## src/rtl/multiport_reg_file_pkg.sv

```systemverilog
// Shared types and helpers for the multiport register file slice.
// The write-first bypass option is selected by the macro RF_BYPASS_EN.
package rf_pkg;

  localparam int RF_MAX_DEPTH = 256;

  typedef enum logic {RF_OK, RF_OOR} rf_addr_err_e;

  // Address width for a given depth, never less than one bit.
  function automatic int rf_clog2(input int n);
    int w;
    w = 1;
    while ((1 << w) < n) w++;
    return w;
  endfunction

endpackage

```

## src/rtl/multiport_reg_file_if.sv

```systemverilog
// Bus bundle for the 1-write / 2-read register file.
// The master drives requests; the slave (register file) returns read data and status.
interface multiport_reg_file_if #(
  parameter int DATA_WIDTH = 16,
  parameter int ADDR_W     = 3
);
  logic                  WrEn;
  logic [ADDR_W-1:0]     WrAddr;
  logic [DATA_WIDTH-1:0] WrData;
  logic                  RdEnA;
  logic [ADDR_W-1:0]     RdAddrA;
  logic [DATA_WIDTH-1:0] RdDataA;
  logic                  RdValidA;
  logic                  RdEnB;
  logic [ADDR_W-1:0]     RdAddrB;
  logic [DATA_WIDTH-1:0] RdDataB;
  logic                  RdValidB;
  logic                  AddrErr;

  modport master (
    output WrEn, WrAddr, WrData, RdEnA, RdAddrA, RdEnB, RdAddrB,
    input  RdDataA, RdValidA, RdDataB, RdValidB, AddrErr
  );

  modport slave (
    input  WrEn, WrAddr, WrData, RdEnA, RdAddrA, RdEnB, RdAddrB,
    output RdDataA, RdValidA, RdDataB, RdValidB, AddrErr
  );
endinterface

```

## src/rtl/multiport_reg_file_read_port.sv

```systemverilog
// One registered read port: range check, zero-register masking and, when RF_BYPASS_EN
// is defined, write-first forwarding from the concurrent write.
module rf_read_port
  import rf_pkg::*;
#(
  parameter int DATA_WIDTH = 16,
  parameter int ADDR_W     = 3,
  parameter int DEPTH      = 8,
  parameter int ZERO_REG   = 0
) (
  input  logic                  CLK,
  input  logic                  RST,
  input  logic                  rd_en,
  input  logic [ADDR_W-1:0]     rd_addr,
  input  logic [DATA_WIDTH-1:0] mem_word,
`ifdef RF_BYPASS_EN
  input  logic                  wr_en,
  input  logic [ADDR_W-1:0]     wr_addr,
  input  logic [DATA_WIDTH-1:0] wr_data,
`endif
  output logic [DATA_WIDTH-1:0] rd_data,
  output logic                  rd_valid,
  output logic                  rd_oor
);

  localparam logic [ADDR_W:0] DEPTH_X = (ADDR_W+1)'(DEPTH);

  rf_addr_err_e          addr_st;
  logic                  is_zero;
  logic [DATA_WIDTH-1:0] next_data;

  always_comb begin
    addr_st   = ({1'b0, rd_addr} < DEPTH_X) ? RF_OK : RF_OOR;
    is_zero   = (ZERO_REG != 0) && (rd_addr == '0);
    next_data = mem_word;
    if (addr_st == RF_OOR || is_zero)
      next_data = '0;
`ifdef RF_BYPASS_EN
    // Matching valid address implies the write lands, so forward its data.
    else if (wr_en && wr_addr == rd_addr)
      next_data = wr_data;
`endif
  end

  assign rd_oor = rd_en && (addr_st == RF_OOR);

  always_ff @(posedge CLK or negedge RST) begin
    if (!RST) begin
      rd_data  <= '0;
      rd_valid <= 1'b0;
    end else begin
      rd_valid <= rd_en;
      if (rd_en) rd_data <= next_data;
    end
  end

endmodule

```

## src/rtl/multiport_reg_file.sv

```systemverilog
// Parametrised 1-write / 2-read register file with sticky address-range error flag.
// Define RF_BYPASS_EN for write-first forwarding on same-address collisions.
module multiport_reg_file
  import rf_pkg::*;
#(
  parameter int DATA_WIDTH = 16,
  parameter int DEPTH      = 8,
  parameter int ZERO_REG   = 0
) (
  input logic                 CLK,
  input logic                 RST,
  multiport_reg_file_if.slave bus
);

  localparam int              ADDR_W  = rf_clog2(DEPTH);
  localparam logic [ADDR_W:0] DEPTH_X = (ADDR_W+1)'(DEPTH);

  logic [DATA_WIDTH-1:0] mem [DEPTH];
  logic [DATA_WIDTH-1:0] word_a, word_b;
  logic                  wr_in_range, wr_take, oor_a, oor_b, addr_err;

  assign wr_in_range = {1'b0, bus.WrAddr} < DEPTH_X;
  assign wr_take     = bus.WrEn && wr_in_range && !((ZERO_REG != 0) && (bus.WrAddr == '0));

  always_ff @(posedge CLK or negedge RST) begin
    if (!RST) begin
      for (int i = 0; i < DEPTH; i++) mem[i] <= '0;
    end else if (wr_take) begin
      mem[bus.WrAddr] <= bus.WrData;
    end
  end

  always_ff @(posedge CLK or negedge RST) begin
    if (!RST)
      addr_err <= 1'b0;
    else if ((bus.WrEn && !wr_in_range) || oor_a || oor_b)
      addr_err <= 1'b1;
  end

  assign bus.AddrErr = addr_err;

  // Out-of-range words are masked to zero inside the ports.
  assign word_a = mem[bus.RdAddrA];
  assign word_b = mem[bus.RdAddrB];

  rf_read_port #(
    .DATA_WIDTH(DATA_WIDTH), .ADDR_W(ADDR_W), .DEPTH(DEPTH), .ZERO_REG(ZERO_REG)
  ) u_port_a (
    .CLK      (CLK),
    .RST      (RST),
    .rd_en    (bus.RdEnA),
    .rd_addr  (bus.RdAddrA),
    .mem_word (word_a),
`ifdef RF_BYPASS_EN
    .wr_en    (bus.WrEn),
    .wr_addr  (bus.WrAddr),
    .wr_data  (bus.WrData),
`endif
    .rd_data  (bus.RdDataA),
    .rd_valid (bus.RdValidA),
    .rd_oor   (oor_a)
  );

  rf_read_port #(
    .DATA_WIDTH(DATA_WIDTH), .ADDR_W(ADDR_W), .DEPTH(DEPTH), .ZERO_REG(ZERO_REG)
  ) u_port_b (
    .CLK      (CLK),
    .RST      (RST),
    .rd_en    (bus.RdEnB),
    .rd_addr  (bus.RdAddrB),
    .mem_word (word_b),
`ifdef RF_BYPASS_EN
    .wr_en    (bus.WrEn),
    .wr_addr  (bus.WrAddr),
    .wr_data  (bus.WrData),
`endif
    .rd_data  (bus.RdDataB),
    .rd_valid (bus.RdValidB),
    .rd_oor   (oor_b)
  );

endmodule

```

## src/flat_wrapper.sv

```systemverilog
// flat-port wrapper written by rule: the top's interface ports become plain ports
module multiport_reg_file_flat import rf_pkg::*;
#(
  parameter int DATA_WIDTH = 16,
  parameter int DEPTH      = 8,
  parameter int ZERO_REG   = 0
)
  (CLK, RST, bus_WrEn, bus_WrAddr, bus_WrData, bus_RdEnA, bus_RdAddrA, bus_RdEnB, bus_RdAddrB, bus_RdDataA, bus_RdValidA, bus_RdDataB, bus_RdValidB, bus_AddrErr);
  multiport_reg_file_if #(.DATA_WIDTH(DATA_WIDTH), .ADDR_W(3)) bus_i ();
  input logic CLK;
  input logic RST;
  input wire logic [$bits(bus_i.WrEn)-1:0] bus_WrEn;
  input wire logic [$bits(bus_i.WrAddr)-1:0] bus_WrAddr;
  input wire logic [$bits(bus_i.WrData)-1:0] bus_WrData;
  input wire logic [$bits(bus_i.RdEnA)-1:0] bus_RdEnA;
  input wire logic [$bits(bus_i.RdAddrA)-1:0] bus_RdAddrA;
  input wire logic [$bits(bus_i.RdEnB)-1:0] bus_RdEnB;
  input wire logic [$bits(bus_i.RdAddrB)-1:0] bus_RdAddrB;
  output wire logic [$bits(bus_i.RdDataA)-1:0] bus_RdDataA;
  output wire logic [$bits(bus_i.RdValidA)-1:0] bus_RdValidA;
  output wire logic [$bits(bus_i.RdDataB)-1:0] bus_RdDataB;
  output wire logic [$bits(bus_i.RdValidB)-1:0] bus_RdValidB;
  output wire logic [$bits(bus_i.AddrErr)-1:0] bus_AddrErr;
  assign bus_i.WrEn = bus_WrEn;
  assign bus_i.WrAddr = bus_WrAddr;
  assign bus_i.WrData = bus_WrData;
  assign bus_i.RdEnA = bus_RdEnA;
  assign bus_i.RdAddrA = bus_RdAddrA;
  assign bus_i.RdEnB = bus_RdEnB;
  assign bus_i.RdAddrB = bus_RdAddrB;
  assign bus_RdDataA = bus_i.RdDataA;
  assign bus_RdValidA = bus_i.RdValidA;
  assign bus_RdDataB = bus_i.RdDataB;
  assign bus_RdValidB = bus_i.RdValidB;
  assign bus_AddrErr = bus_i.AddrErr;
  multiport_reg_file #(.DATA_WIDTH(DATA_WIDTH), .DEPTH(DEPTH), .ZERO_REG(ZERO_REG)) u_core (.CLK(CLK), .RST(RST), .bus(bus_i));
endmodule
```

## config.mk

```make
export PLATFORM = asap7
export DESIGN_NAME = multiport_reg_file_flat
export DESIGN_NICKNAME = d
export VERILOG_FILES = /design/src/rtl/multiport_reg_file_pkg.sv /design/src/rtl/multiport_reg_file_if.sv /design/src/rtl/multiport_reg_file_read_port.sv /design/src/rtl/multiport_reg_file.sv /design/src/flat_wrapper.sv
export SDC_FILE = /design/constraint.sdc
export NUM_CORES = 1
export LEC_CHECK = 0
export BUFFER_PORTS_ARGS = -buffer_cell BUFx2_ASAP7_75t_R
export CAP_MARGIN = 15
export CORE_MARGIN = 1
export CORE_UTILIZATION = 49
export CORNER = TC
export CTS_CLUSTER_DIAMETER = 20
export CTS_CLUSTER_SIZE = 14
export DETAILED_ROUTE_END_ITERATION = 6
export PLACE_DENSITY = 0.69
export SETUP_SLACK_MARGIN = 10.0
export SLEW_MARGIN = 20
export SYNTH_ARGS = -nofsm -noshare
export SYNTH_HDL_FRONTEND = slang
export SYNTH_SLANG_ARGS = --single-unit
export TNS_END_PERCENT = 20
```

## constraint.sdc

```tcl
# times in ps, capacitances in fF
create_clock -name CLK -period 510 [get_ports CLK]
set_input_delay 102 -clock CLK [delete_from_list [all_inputs] [get_ports CLK]]
set_output_delay 102 -clock CLK [all_outputs]
set_load 5 [all_outputs]
```

# --- Yosys cells after proc, flatten, opt, wreduce, memory -nomap -nowiden ---
# Index checks and enable logic that the tools add are counted.
word_totals:
  regBits: 162
  out_inout_bits: 35
classes:
  magnitude_cmp: 4
  muxes: 9
  bitwise: 3
  reduce_logical: 1
op_table:
  columns: ["op", "count"]
  rows:
  - ["$bwmux W128", 1]
  - ["$bmux W16 S3", 2]
  - ["$mux W16", 5]
  - ["$demux W16 S3", 1]
  - ["$ge A4 B4 Y1 const B", 3]
  - ["$not A3 Y4", 3]
  - ["$lt A4 B1 Y1 const B", 1]
  - ["$logic_and A1 B1 Y1", 1]

# --- Depth between registers and ports, before layout ---
# Gate-level depths: netlist (run 1).
depth:
  word_depth: 6
  ltp_mapped: 6
  ltp_nobuf: 4

# --- By module ---
# Synthesis (run 1) repeated with hierarchy kept, for this count alone.
hier_totals:
  cells_unflattened: 1001
  hier_area_um2: 137.314
modules_own_cells:
  columns: ["mod", "instances", "cells_per_inst", "area_per_inst_um2", "seq_area_each_um2"]
  rows:
  - ["multiport_reg_file", 1, 855, 115.853, 48.901]
  - ["rf_read_port", 2, 73, 10.731, 6.444]

# --- Least setup slack after synthesis (run 1) ---
# No wires, ideal clock.
synth_path:
  path_kind: "in2reg"
  from: "input port bus_WrAddr[2]"
  to: "register u_core.mem[49] (netlist bit)"
  arrival_ps: 227.4
  path_slack_ps: 263.9
  stages: 5
  path_buffers: 1
  cell_sequence: "INVx2 > OR4x2 > BUFx6f > NAND2x1 > OA21x2"
synth_between:
  elab_chain_cells: 6
  elab_cells_between_ends: 7
  cone_classes: "2 x order compare; 3 x mux; 1 x bitwise; 1 x reduce/logical"
synth_lines:
  columns: ["item", "line_no", "rtl"]
  rows:
  - ["from (decl)", "flat_wrapper.sv:13", "input wire logic [$bits(bus_i.WrAddr)-1:0] bus_WrAddr;"]
  - ["$not A3 Y4 (implied by the code) *", "multiport_reg_file.sv:29", "mem[bus.WrAddr] <= bus.WrData;"]
  - ["$ge A4 B4 Y1 (implied by the code) / $lt A4 B1 Y1 (equally long branches)", "multiport_reg_file.sv:29", null]
  - ["$logic_and A1 B1 Y1 (implied by the code)", "multiport_reg_file.sv:29", null]
  - ["$mux W16 (implied by the code)", "multiport_reg_file.sv:29", null]
  - ["$demux W16 S3 *", "multiport_reg_file.sv:29", null]
  - ["$bwmux W128 *", "multiport_reg_file.sv:29", null]
  - ["to (signal, indexed assignment)", "multiport_reg_file.sv:29", null]
  - ["to (decl)", "multiport_reg_file.sv:18", "logic [DATA_WIDTH-1:0] mem [DEPTH];"]
# Mark *: on every way between the ends. The rest lies on a longest branch, timed or not.
# A chain may end at the register's enable or synchronous reset.

# --- Final worst setup path (run 1) ---
layout_path:
  from: "register u_core.u_port_b.rd_data[12]"
  to: "output port bus_RdDataB[12]"
layout_rtl:
  columns: ["item", "line_no", "rtl"]
  rows:
  - ["from (decl)", "multiport_reg_file_read_port.sv:21", "output logic [DATA_WIDTH-1:0] rd_data,"]
  - ["from (signal assigned)", "multiport_reg_file_read_port.sv:53", "if (rd_en) rd_data <= next_data;"]
  - ["to (decl)", "flat_wrapper.sv:21", "output wire logic [$bits(bus_i.RdDataB)-1:0] bus_RdDataB;"]
# No word-level cell between the ends.

==> impl_metrics.toml, run 1 <==
[status]
outcome = "finished clean"

[setup_path]
end_kind = "output pin"
reg2reg_depth = 4
rr_startpoint = "u_core.mem[12]"
worst-r2r-setup-slack_ps = 315
worstPathArrival_ps = 206
path_class = "flip-flop to output pin"
r2r-end = "u_core.u_port_a.rd_data[12]"
cp_max_fo = 2
startpoint_type = "flip-flop"
cp_data_required_time_ps = 408

[floorplan]
rows = 61
core_area_um2 = 276
fp.dieW_um = 18.8
ios = 65
die_height_um = 18.8
dieArea_um2 = 353
initial_core_util_pct = 50.1

[synthesis]
synthTopCellsByArea = "DFFASRHQNx1 44%, AO21x1 12%, NAND2x1 10%"
async_flop_share_pct = 100
synth_area_um2 = 138
synth_seq_cells = 162
yosysWarnings = 1
yosysUniqueCellTypes = 21
synth_ff_type = "DFFASRHQNx1"
synth_area_leader_cell = "DFFASRHQNx1"
seq_area_frac_synth_pct = 44.4
synth_top_area_share_pct = 44.4
syn_inst = 992
syn_area_per_cell_um2 = 0.139

[clock_network]
postCtsHoldBufs = 0
cts.clk_slew.worst_paths_ps = 21
tritoncts = "built"
cts_sinks = 162
numCtsBuffers = 17
cts_root_buffer = "BUFx4"
postCtsSetupBuffers = 0
cts_max_level = 4
clock_latency_ps = 89
clock_path_buffers = 2
ctsResizeCount = 0

[cells_and_area]
diodes = 0
final_layout_size_suffix_gt1_share_pct = 23.4
final_area_um2 = 153
syn2layout_area_growth_pct = 10.6
fin_nets = 1208
multiInputGateArea_um2 = 64.7
utilization_pct = 55.4
fillers = 1488
regArea_um2 = 61.4

[place]
dpl_cell_area_um2 = 147
place_congestion = 0.548
port_buffers = 63
hpwlAfterDp_mm = 1.82

[drt]
via_count = 9356
drtPass1Iterations = 4
ant_nets = 0
wire_per_inst_um = 2.24
routed_via_density = 7.13
first_iter_violations = 279
drc = 0
drt_wl_total_mm = 2.95

[timing]
fin_skew_ps = 8.14
relSlewSlack_pct = 41.3
finalSetupTns_ps = 0
hold_violations = 0
max_freq_mhz = 3250
setup_viol = 0
fin_crit_ps = 308
tightest_slew_ps = 188
slew_violations = 0
rsz0062_at_grt = "no"
hold_ws_ps = 15.3
timing.final.crit_share_pct = 60.4

[power_and_ir_drop]
p_leak_nw = 95.2
power_density_nw_per_um2 = 7650
ir_drop_uv = 2690

[worst_hold_path]
holdPathStages = 1
hold_start = "bus_RdEnA"
hold_path.class = "input port to flip-flop"
hold_end = "u_core.u_port_a.rd_valid"

[grt]
grt_max_degree = 77
grt_overflow = 0
grt_pass1_wl_mm = 4.54
grt_pass1_vias = 8273
grt_usage_pct = 10.4

[flow_run]
cap_viol_max_count = 0
## where the power goes
part	switching [mW]	internal, mW	total (mW)
Sequential	0.0724	0.427	0.500
Combinational	0.165	0.169	0.334
Clock	0.166	0.170	0.336
Total	0.404	0.766	1.17
## per-layer routing
metal / global-route usage, % / wire length [um] / vias to the layer above
M4: 2.51 / 309 / 42
M7: 0 / 0 / -
M1: - / - / 3486
M5: 1.94 / 51 / 2
M3: 20.8 / 1410 / 512
M6: 0 / 3 / 0
M2: 25.9 / 1170 / 5314
## layout make-up
cell class,instances,share of cell area (%)
Multi-Input combinational cell,656,42.3
Sequential cell,162,40.2
Tie cell,163,4.67
Timing Repair Buffer,73,3.81
Inverter,105,3.03
Clock buffer,19,2.47
Tap cell,122,2.33
Clock inverter,13,1.20
## registers in the layout (all words and copies together), names as in the netlist
| signal | count |
|---|---|
| u_core.u_port_a.rd_data | 16 |
| u_core.u_port_b.rd_valid | 1 |
| u_core.u_port_a.rd_valid | 1 |
| u_core.mem | 128 |
| u_core.u_port_b.rd_data | 16 |
## how the worst max path moves through the flow
stage	slack, ps	to	startpoint	cells past startpoint
4_1_cts	199	bus_RdDataA[9]	u_core.u_port_a.rd_data[9]	2
3_5_place_dp	156	u_core.u_port_a.rd_data[5]	bus_RdAddrA[0]	6
3_3_place_gp	157	u_core.u_port_a.rd_data[6]	bus_RdAddrA[0]	6
2_1_floorplan	264	u_core.mem[49]	bus_WrAddr[2]	5
6_report	202	bus_RdDataB[12]	u_core.u_port_b.rd_data[12]	2
5_1_grt	193	bus_RdDataA[9]	u_core.u_port_a.rd_data[9]	2
## per-stage QoR
step / cells / setup WS, ps / total power [mW]
detailed placement: 1281 / 156 / 0.839
global route: 1313 / 193 / 1.20
floorplan: 1153 / 264 / 0.786
finish: 1313 / 202 / 1.17
global placement: 1281 / 157 / 0.836
CTS: 1313 / 199 / 1.17
## layout by cell type, fill, tap and decap left out
master / instances
OR4x1: 1
CKINVDCx5p33: 1
OA21x2: 64
INVx1: 102
TIELOx1: 1
INVx2: 3
NOR2x1: 132
AO21x1: 192
DFFASRHQNx1: 162
BUFx4: 2
INVx6: 4
BUFx6f: 3
BUFx10: 19
OA31x2: 32
BUFx2: 60
CKINVDCx6p67: 1
AND4x2: 4
INVx4: 1
OR4x2: 3
INVx5: 1
AND2x2: 3
NAND2x1: 160
OA211x2: 64
INVx8: 2
TIEHIx1: 162
INVx3: 3
AND2x4: 1
BUFx3: 8
## Yosys cell counts, types with 4 or more instances
master and count:
OA21x2 64, DFFASRHQNx1 162, AND4x2 4, AO21x1 192, NOR2x1 132, BUFx2 28
OA31x2 32, BUFx12f 8, INVx1 102, NAND2x1 160, BUFx3 18, OA211x2 64
BUFx4f 8, BUFx6f 5
## logic make-up (layout without fill, tap and decap cells)
logic type,Yosys count,in the layout,share of synthesized area (%)
flip-flops,162,162,44.4
AND/OR/NAND/NOR,304,304,19.4
AO/OA/AOI/OAI,352,352,27.4
other,2,163,0.0633
buffers and inverters,172,210,8.69
## critical path: stages, from the launching register on
cell         delay, ps
DFFASRHQNx1         66
INVx1               20
BUFx2               32
(Power assumes the default switching activity.)
==> inputs of run 2 (changes only) <==
--- a/config.mk
+++ b/config.mk
@@ -13,7 +13,7 @@
 export CTS_CLUSTER_DIAMETER = 20
 export CTS_CLUSTER_SIZE = 14
 export DETAILED_ROUTE_END_ITERATION = 6
-export PLACE_DENSITY = 0.69
+export PLACE_DENSITY = 0.71
 export SETUP_SLACK_MARGIN = 10.0
 export SLEW_MARGIN = 20
 export SYNTH_ARGS = -nofsm -noshare
==> constraint.sdc (replaced) <==
# times in ps, capacitances in fF
create_clock -name CLK -period 280 [get_ports CLK]
set_input_delay 56 -clock CLK [delete_from_list [all_inputs] [get_ports CLK]]
set_output_delay 56 -clock CLK [all_outputs]
set_load 5 [all_outputs]
==> run 2 against run 1 <==
  * Register-to-register slack worse by 230 ps
  * Critical path depth stayed put
  * Count of clock-buffer cells in the layout grew 1
  * Routed wire length decreased by 0.64%
  * Via count is 2.0% higher
  * Die area unchanged
  * Worst hold slack worse by 12 ps
  * Final cell count grew 3.0%
  * Combinational power increased by 84%
  * Sequential cell count did not move
  * Largest power group unchanged
==> impl_metrics.toml, run 2 (synthesis results as in run 1) <==
[cells_and_area]
final_layout_size_suffix_gt1_share_pct = 25.9
fin_cells = 1352
regMostFlops = "u_core.mem"
largest_reg_flops = 128
diodes = 0
final_area_um2 = 157
final_cell_mix = "192 x AO21x1, 162 x DFFASRHQNx1, 162 x TIEHIx1, 160 x NAND2x1, 132 x NOR2x1"
largest_registers = "u_core.mem x128, u_core.u_port_a.rd_data x16, u_core.u_port_b.rd_data x16"
fillers = 1498
final_common_cell = "AO21x1"
multiInputGateArea_um2 = 64.7
syn2layout_area_growth_pct = 13.6
regArea_um2 = 61.4
fin_nets = 1247

[clock_network]
cts_sinks = 162
cts_max_level = 4
tritoncts = "built"
cts.clk_slew.worst_paths_ps = 17
postCtsHoldBufs = 9
postCtsSetupBuffers = 0
clock_latency_ps = 87
clock_path_buffers = 2
numCtsBuffers = 17
cts_root_buffer = "BUFx4"
ctsResizeCount = 0

[timing]
rsz0062_at_grt = "no"
max_freq_mhz = 3800
finalSetupTns_ps = 0
fin_skew_ps = 6.56
tightest_slew_ps = 107
setup_ws_ps = 16.6
slew_violations = 0
fin_crit_ps = 263
hold_violations = 0
setup_viol = 0
relSlewSlack_pct = 66.5
timing.final.crit_share_pct = 94.1

[drt]
routed_via_density = 7.06
first_iter_violations = 266
via_count = 9539
ant_nets = 0
wl_m3_mm = 1.40
drt_wl_total_mm = 2.93
wire_per_inst_um = 2.17
drc = 0
wl_m4_um = 355
wl_m2_mm = 1.13
drtPass1Iterations = 4

[place]
place_congestion = 0.558
dp_slack_ps = 29.2
dpl_cell_area_um2 = 150
hpwlAfterDp_mm = 1.92
port_buffers = 63
numPlacedInstances = 1305

[power_and_ir_drop]
p_leak_nw = 102
power_density_nw_per_um2 = 13500
ir_drop_uv = 4600

[floorplan]
core_area_um2 = 276
initial_core_util_pct = 50.1
ios = 65
dieArea_um2 = 353
rows = 61
die_height_um = 18.8
fp.dieW_um = 18.8

[flow_run]
cap_viol_max_count = 0

[setup_path]
path_class = "flip-flop to output pin"
end_kind = "output pin"
worstPathArrival_ps = 207
cp_max_fo = 2
crit_family = "flip-flops"
reg2reg_depth = 4
worstPathCellList = "INVx1 -> BUFx2"
cp_slowest_cell = "DFFASRHQNx1"
slowest_delay_ps = 75
cp_data_required_time_ps = 224
crit_cells = 2
startpoint_type = "flip-flop"
crit_buf_inv = 2

[grt]
grt_overflow = 0
grt_usage_pct = 10.3
grt_pass1_wl_mm = 4.51
grt_max_degree = 51
grt_pass1_vias = 8379

[status]
outcome = "finished clean"

[worst_hold_path]
hold_path.class = "input port to flip-flop"
holdPathStages = 2
==> run 2: cell types whose count changed in the layout (fill, tap and decap cells not counted), sizes merged <==
cell	before	now
BUF	92	132
INV	116	115
==> run 2: final cells by class <==
class                           count  area share, %
Multi-Input combinational cell    656           41.2
Sequential cell                   162           39.1
Timing Repair Buffer              112           6.37
Tie cell                          163           4.54
Inverter                          105           2.95
Clock buffer                       20           2.48
Tap cell                          122           2.27
Clock inverter                     12           1.03
==> run 2: path summary, 6_finish.rpt <==
check / slack (ps) / end / startpoint
min reg2reg: 70 / u_core.mem[26] / u_core.mem[26]
max: 17 / bus_RdDataB[12] / u_core.u_port_b.rd_data[12]
min: 4 / u_core.mem[39] / bus_WrData[7]
min in group asynchronous: 14 / u_core.mem[87] / RST
max reg2reg: 89 / u_core.u_port_a.rd_data[12] / u_core.mem[12]
max in group asynchronous: 217 / u_core.mem[30] / RST
==> run 2: layer usage <==
| metal | global-route usage [%] | part of all wire (%) |
|---|---|---|
| M7 | 0 | 0 |
| M6 | 0 | 0 |
| M3 | 20.3 | 48 |
| M5 | 1.81 | 1.4 |
| M2 | 26.2 | 39 |
| M4 | 2.59 | 12 |
==> run 2: power by group <==
group	switching (mW)	total [mW]	internal [mW]
logic	0.299	0.616	0.317
clock network	0.285	0.595	0.310
registers	0.136	0.915	0.779
==> run 2: through the flow <==
stage,hold WS [ps],utilization [%],power (mW)
6_report,3.50,56.9,2.13
5_1_grt,0.179,56.9,2.19
4_1_cts,0.724,56.8,2.13
3_5_place_dp,63.0,54.5,1.54
3_3_place_gp,62.8,54.5,1.53
2_1_floorplan,34.8,-,1.43
==> inputs of run 3 (changes only) <==
--- a/config.mk
+++ b/config.mk
@@ -8,12 +8,12 @@
 export BUFFER_PORTS_ARGS = -buffer_cell BUFx2_ASAP7_75t_R
 export CAP_MARGIN = 15
 export CORE_MARGIN = 1
-export CORE_UTILIZATION = 49
+export CORE_UTILIZATION = 56
 export CORNER = TC
 export CTS_CLUSTER_DIAMETER = 20
 export CTS_CLUSTER_SIZE = 14
 export DETAILED_ROUTE_END_ITERATION = 6
-export PLACE_DENSITY = 0.71
+export PLACE_DENSITY = 0.79
 export SETUP_SLACK_MARGIN = 10.0
 export SLEW_MARGIN = 20
 export SYNTH_ARGS = -nofsm -noshare
==> run 3 against run 2 <==
  * Worst hold slack better by 0.68 ps
  * Clock power fell by 3.4%
  * Fmax is 2.1% higher
  * Sequential power hardly changed
  * First-iteration DRC count fell by 14%
  * Via count rose by 0.26%
  * Setup slack better by 5.4 ps
  * Global-route usage rose by 0.60 points
==> impl_metrics.toml, run 3 (synthesis results as in run 1) <==
[power_and_ir_drop]
ir_drop_uv = 4660
p_leak_nw = 101
power.switching_mw = 0.723
seqPwrFrac_pct = 43.5
comb_power_share_pct = 29.3
p_total_mw = 2.11
p_int_mw = 1.39
clkPwrFrac_pct = 27.2
power_density_nw_per_um2 = 13500
switching_share_pct = 34.3

[grt]
grt_use_m4_pct = 2.34
grt_overflow = 0
busiest_layer = "M2"
use_m3_pct = 20.6
grt_usage_pct = 10.9
grt_max_degree = 39
grt_pass1_vias = 8272
grt.m2_usage_pct = 28.7
grt_pass1_wl_mm = 4.42

[cells_and_area]
syn2layout_area_growth_pct = 13.0
utilization_pct = 64.8
final_common_cell = "AO21x1"
final_area_um2 = 156
final_layout_size_suffix_gt1_share_pct = 25.7
largest_reg_flops = 128
fin_nets = 1245
final_cell_mix = "192 x AO21x1, 162 x DFFASRHQNx1, 162 x TIEHIx1, 160 x NAND2x1, 132 x NOR2x1"
fillers = 1250
regMostFlops = "u_core.mem"
diodes = 0
largest_registers = "u_core.mem x128, u_core.u_port_a.rd_data x16, u_core.u_port_b.rd_data x16"

[clock_network]
postCtsHoldBufs = 5
cts.clk_slew.worst_paths_ps = 17
ctsResizeCount = 0
tritoncts = "built"
clock_path_buffers = 2
cts_root_buffer = "BUFx4"
cts_max_level = 4
numCtsBuffers = 17
cts_sinks = 162
postCtsSetupBuffers = 0
clock_latency_ps = 85

[drt]
routed_via_density = 7.13
wl_m2_mm = 1.09
wl_m4_um = 365
via_count = 9564
wire_per_inst_um = 2.10
drtPass1Iterations = 4
drc = 0
ant_nets = 0
drt_wl_total_mm = 2.81
wl_m3_mm = 1.32
first_iter_violations = 230

[place]
place_congestion = 0.575
port_buffers = 63
hpwlAfterDp_mm = 1.88
dpl_cell_area_um2 = 150

[setup_path]
worstPathArrival_ps = 202
path_class = "flip-flop to output pin"
rr_startpoint = "u_core.mem[10]"
cp_max_fo = 2
slowest_delay_ps = 73
worstPathCellList = "INVx1 -> BUFx2"
end_kind = "output pin"
startpoint_type = "flip-flop"
cp_slowest_cell = "DFFASRHQNx1"
cp_data_required_time_ps = 224
crit_start = "u_core.u_port_a.rd_data[15]"

[timing]
fin_skew_ps = 5.50
hold_ws_ps = 4.18
setup_viol = 0
timing.final.crit_share_pct = 92.1
max_freq_mhz = 3880
fin_crit_ps = 258
finalSetupTns_ps = 0
hold_violations = 0
relSlewSlack_pct = 65.8
slew_violations = 0
tightest_slew_ps = 109
rsz0062_at_grt = "no"

[floorplan]
die_height_um = 17.7
initial_core_util_pct = 57.3
fp.dieW_um = 17.7
ios = 65
rows = 57
dieArea_um2 = 314
core_area_um2 = 241

[flow_run]
cap_viol_max_count = 0

[status]
outcome = "finished clean"

[worst_hold_path]
hold_start = "bus_WrData[9]"
hold_path.class = "input port to flip-flop"
run 3: cell count changes in the layout (fill, tap and decap cells not counted):
cell          delta
INVx6            +2
INVx3            +1
BUFx2            -3
BUFx6f           +2
CKINVDCx5p33     -1
INVx4            +1
INVx5            -2
BUFx8            -3
run 3: critical path: cells and delay by family (launching register included):
family / cells / cell delay [ps]
flip-flops: 1 / 73
buffers and inverters: 2 / 44
run 3: metrics by stage:
step	setup slack, ps	instances
floorplan	79.9	1153
global placement	32.7	1298
detailed placement	31.0	1298
CTS	20.4	1334
global route	14.7	1341
finish	22.0	1341
run 3: worst paths after layout:
| path | endpoint | slack [ps] | depth (start not counted) |
|---|---|---|---|
| worst max-delay path | bus_RdDataA[15] | 22 | 2 |
| worst min register to register | u_core.mem[116] | 70 | 2 |
| max in group asynchronous | u_core.mem[19] | 166 | 4 |
| worst min-delay path | u_core.mem[73] | 4 | 2 |
| worst max register to register | u_core.u_port_b.rd_data[10] | 83 | 4 |
| min in group asynchronous | u_core.mem[103] | 18 | 3 |
run 3: power groups by stage:
| stage | clock, mW | sequential [mW] | combinational [mW] |
|---|---|---|---|
| floorplan | 0 | 0.908 | 0.523 |
| global placement | 0 | 0.928 | 0.602 |
| detailed placement | 0 | 0.928 | 0.611 |
| CTS | 0.578 | 0.916 | 0.615 |
| global route | 0.598 | 0.924 | 0.648 |
| finish | 0.575 | 0.917 | 0.618 |
run 3: final cells by class:
| class | instances | area, um2 | share of cell area (%) |
|---|---|---|---|
| Multi-Input combinational cell | 656 | 64.7 | 41.4 |
| Sequential cell | 162 | 61.4 | 39.3 |
| Timing Repair Buffer | 110 | 9.87 | 6.32 |
| Tie cell | 163 | 7.13 | 4.57 |
| Inverter | 105 | 4.64 | 2.97 |
| Clock buffer | 18 | 3.57 | 2.29 |
| Tap cell | 114 | 3.32 | 2.13 |
| Clock inverter | 13 | 1.49 | 0.953 |
run 3: routing by layer:
layer  up-vias  share of wire, %
M1        3559                 -
M2        5241                39
M3         719                47
M4          45                13
M5           0               1.6
M6           0                 0
M7           -                 0
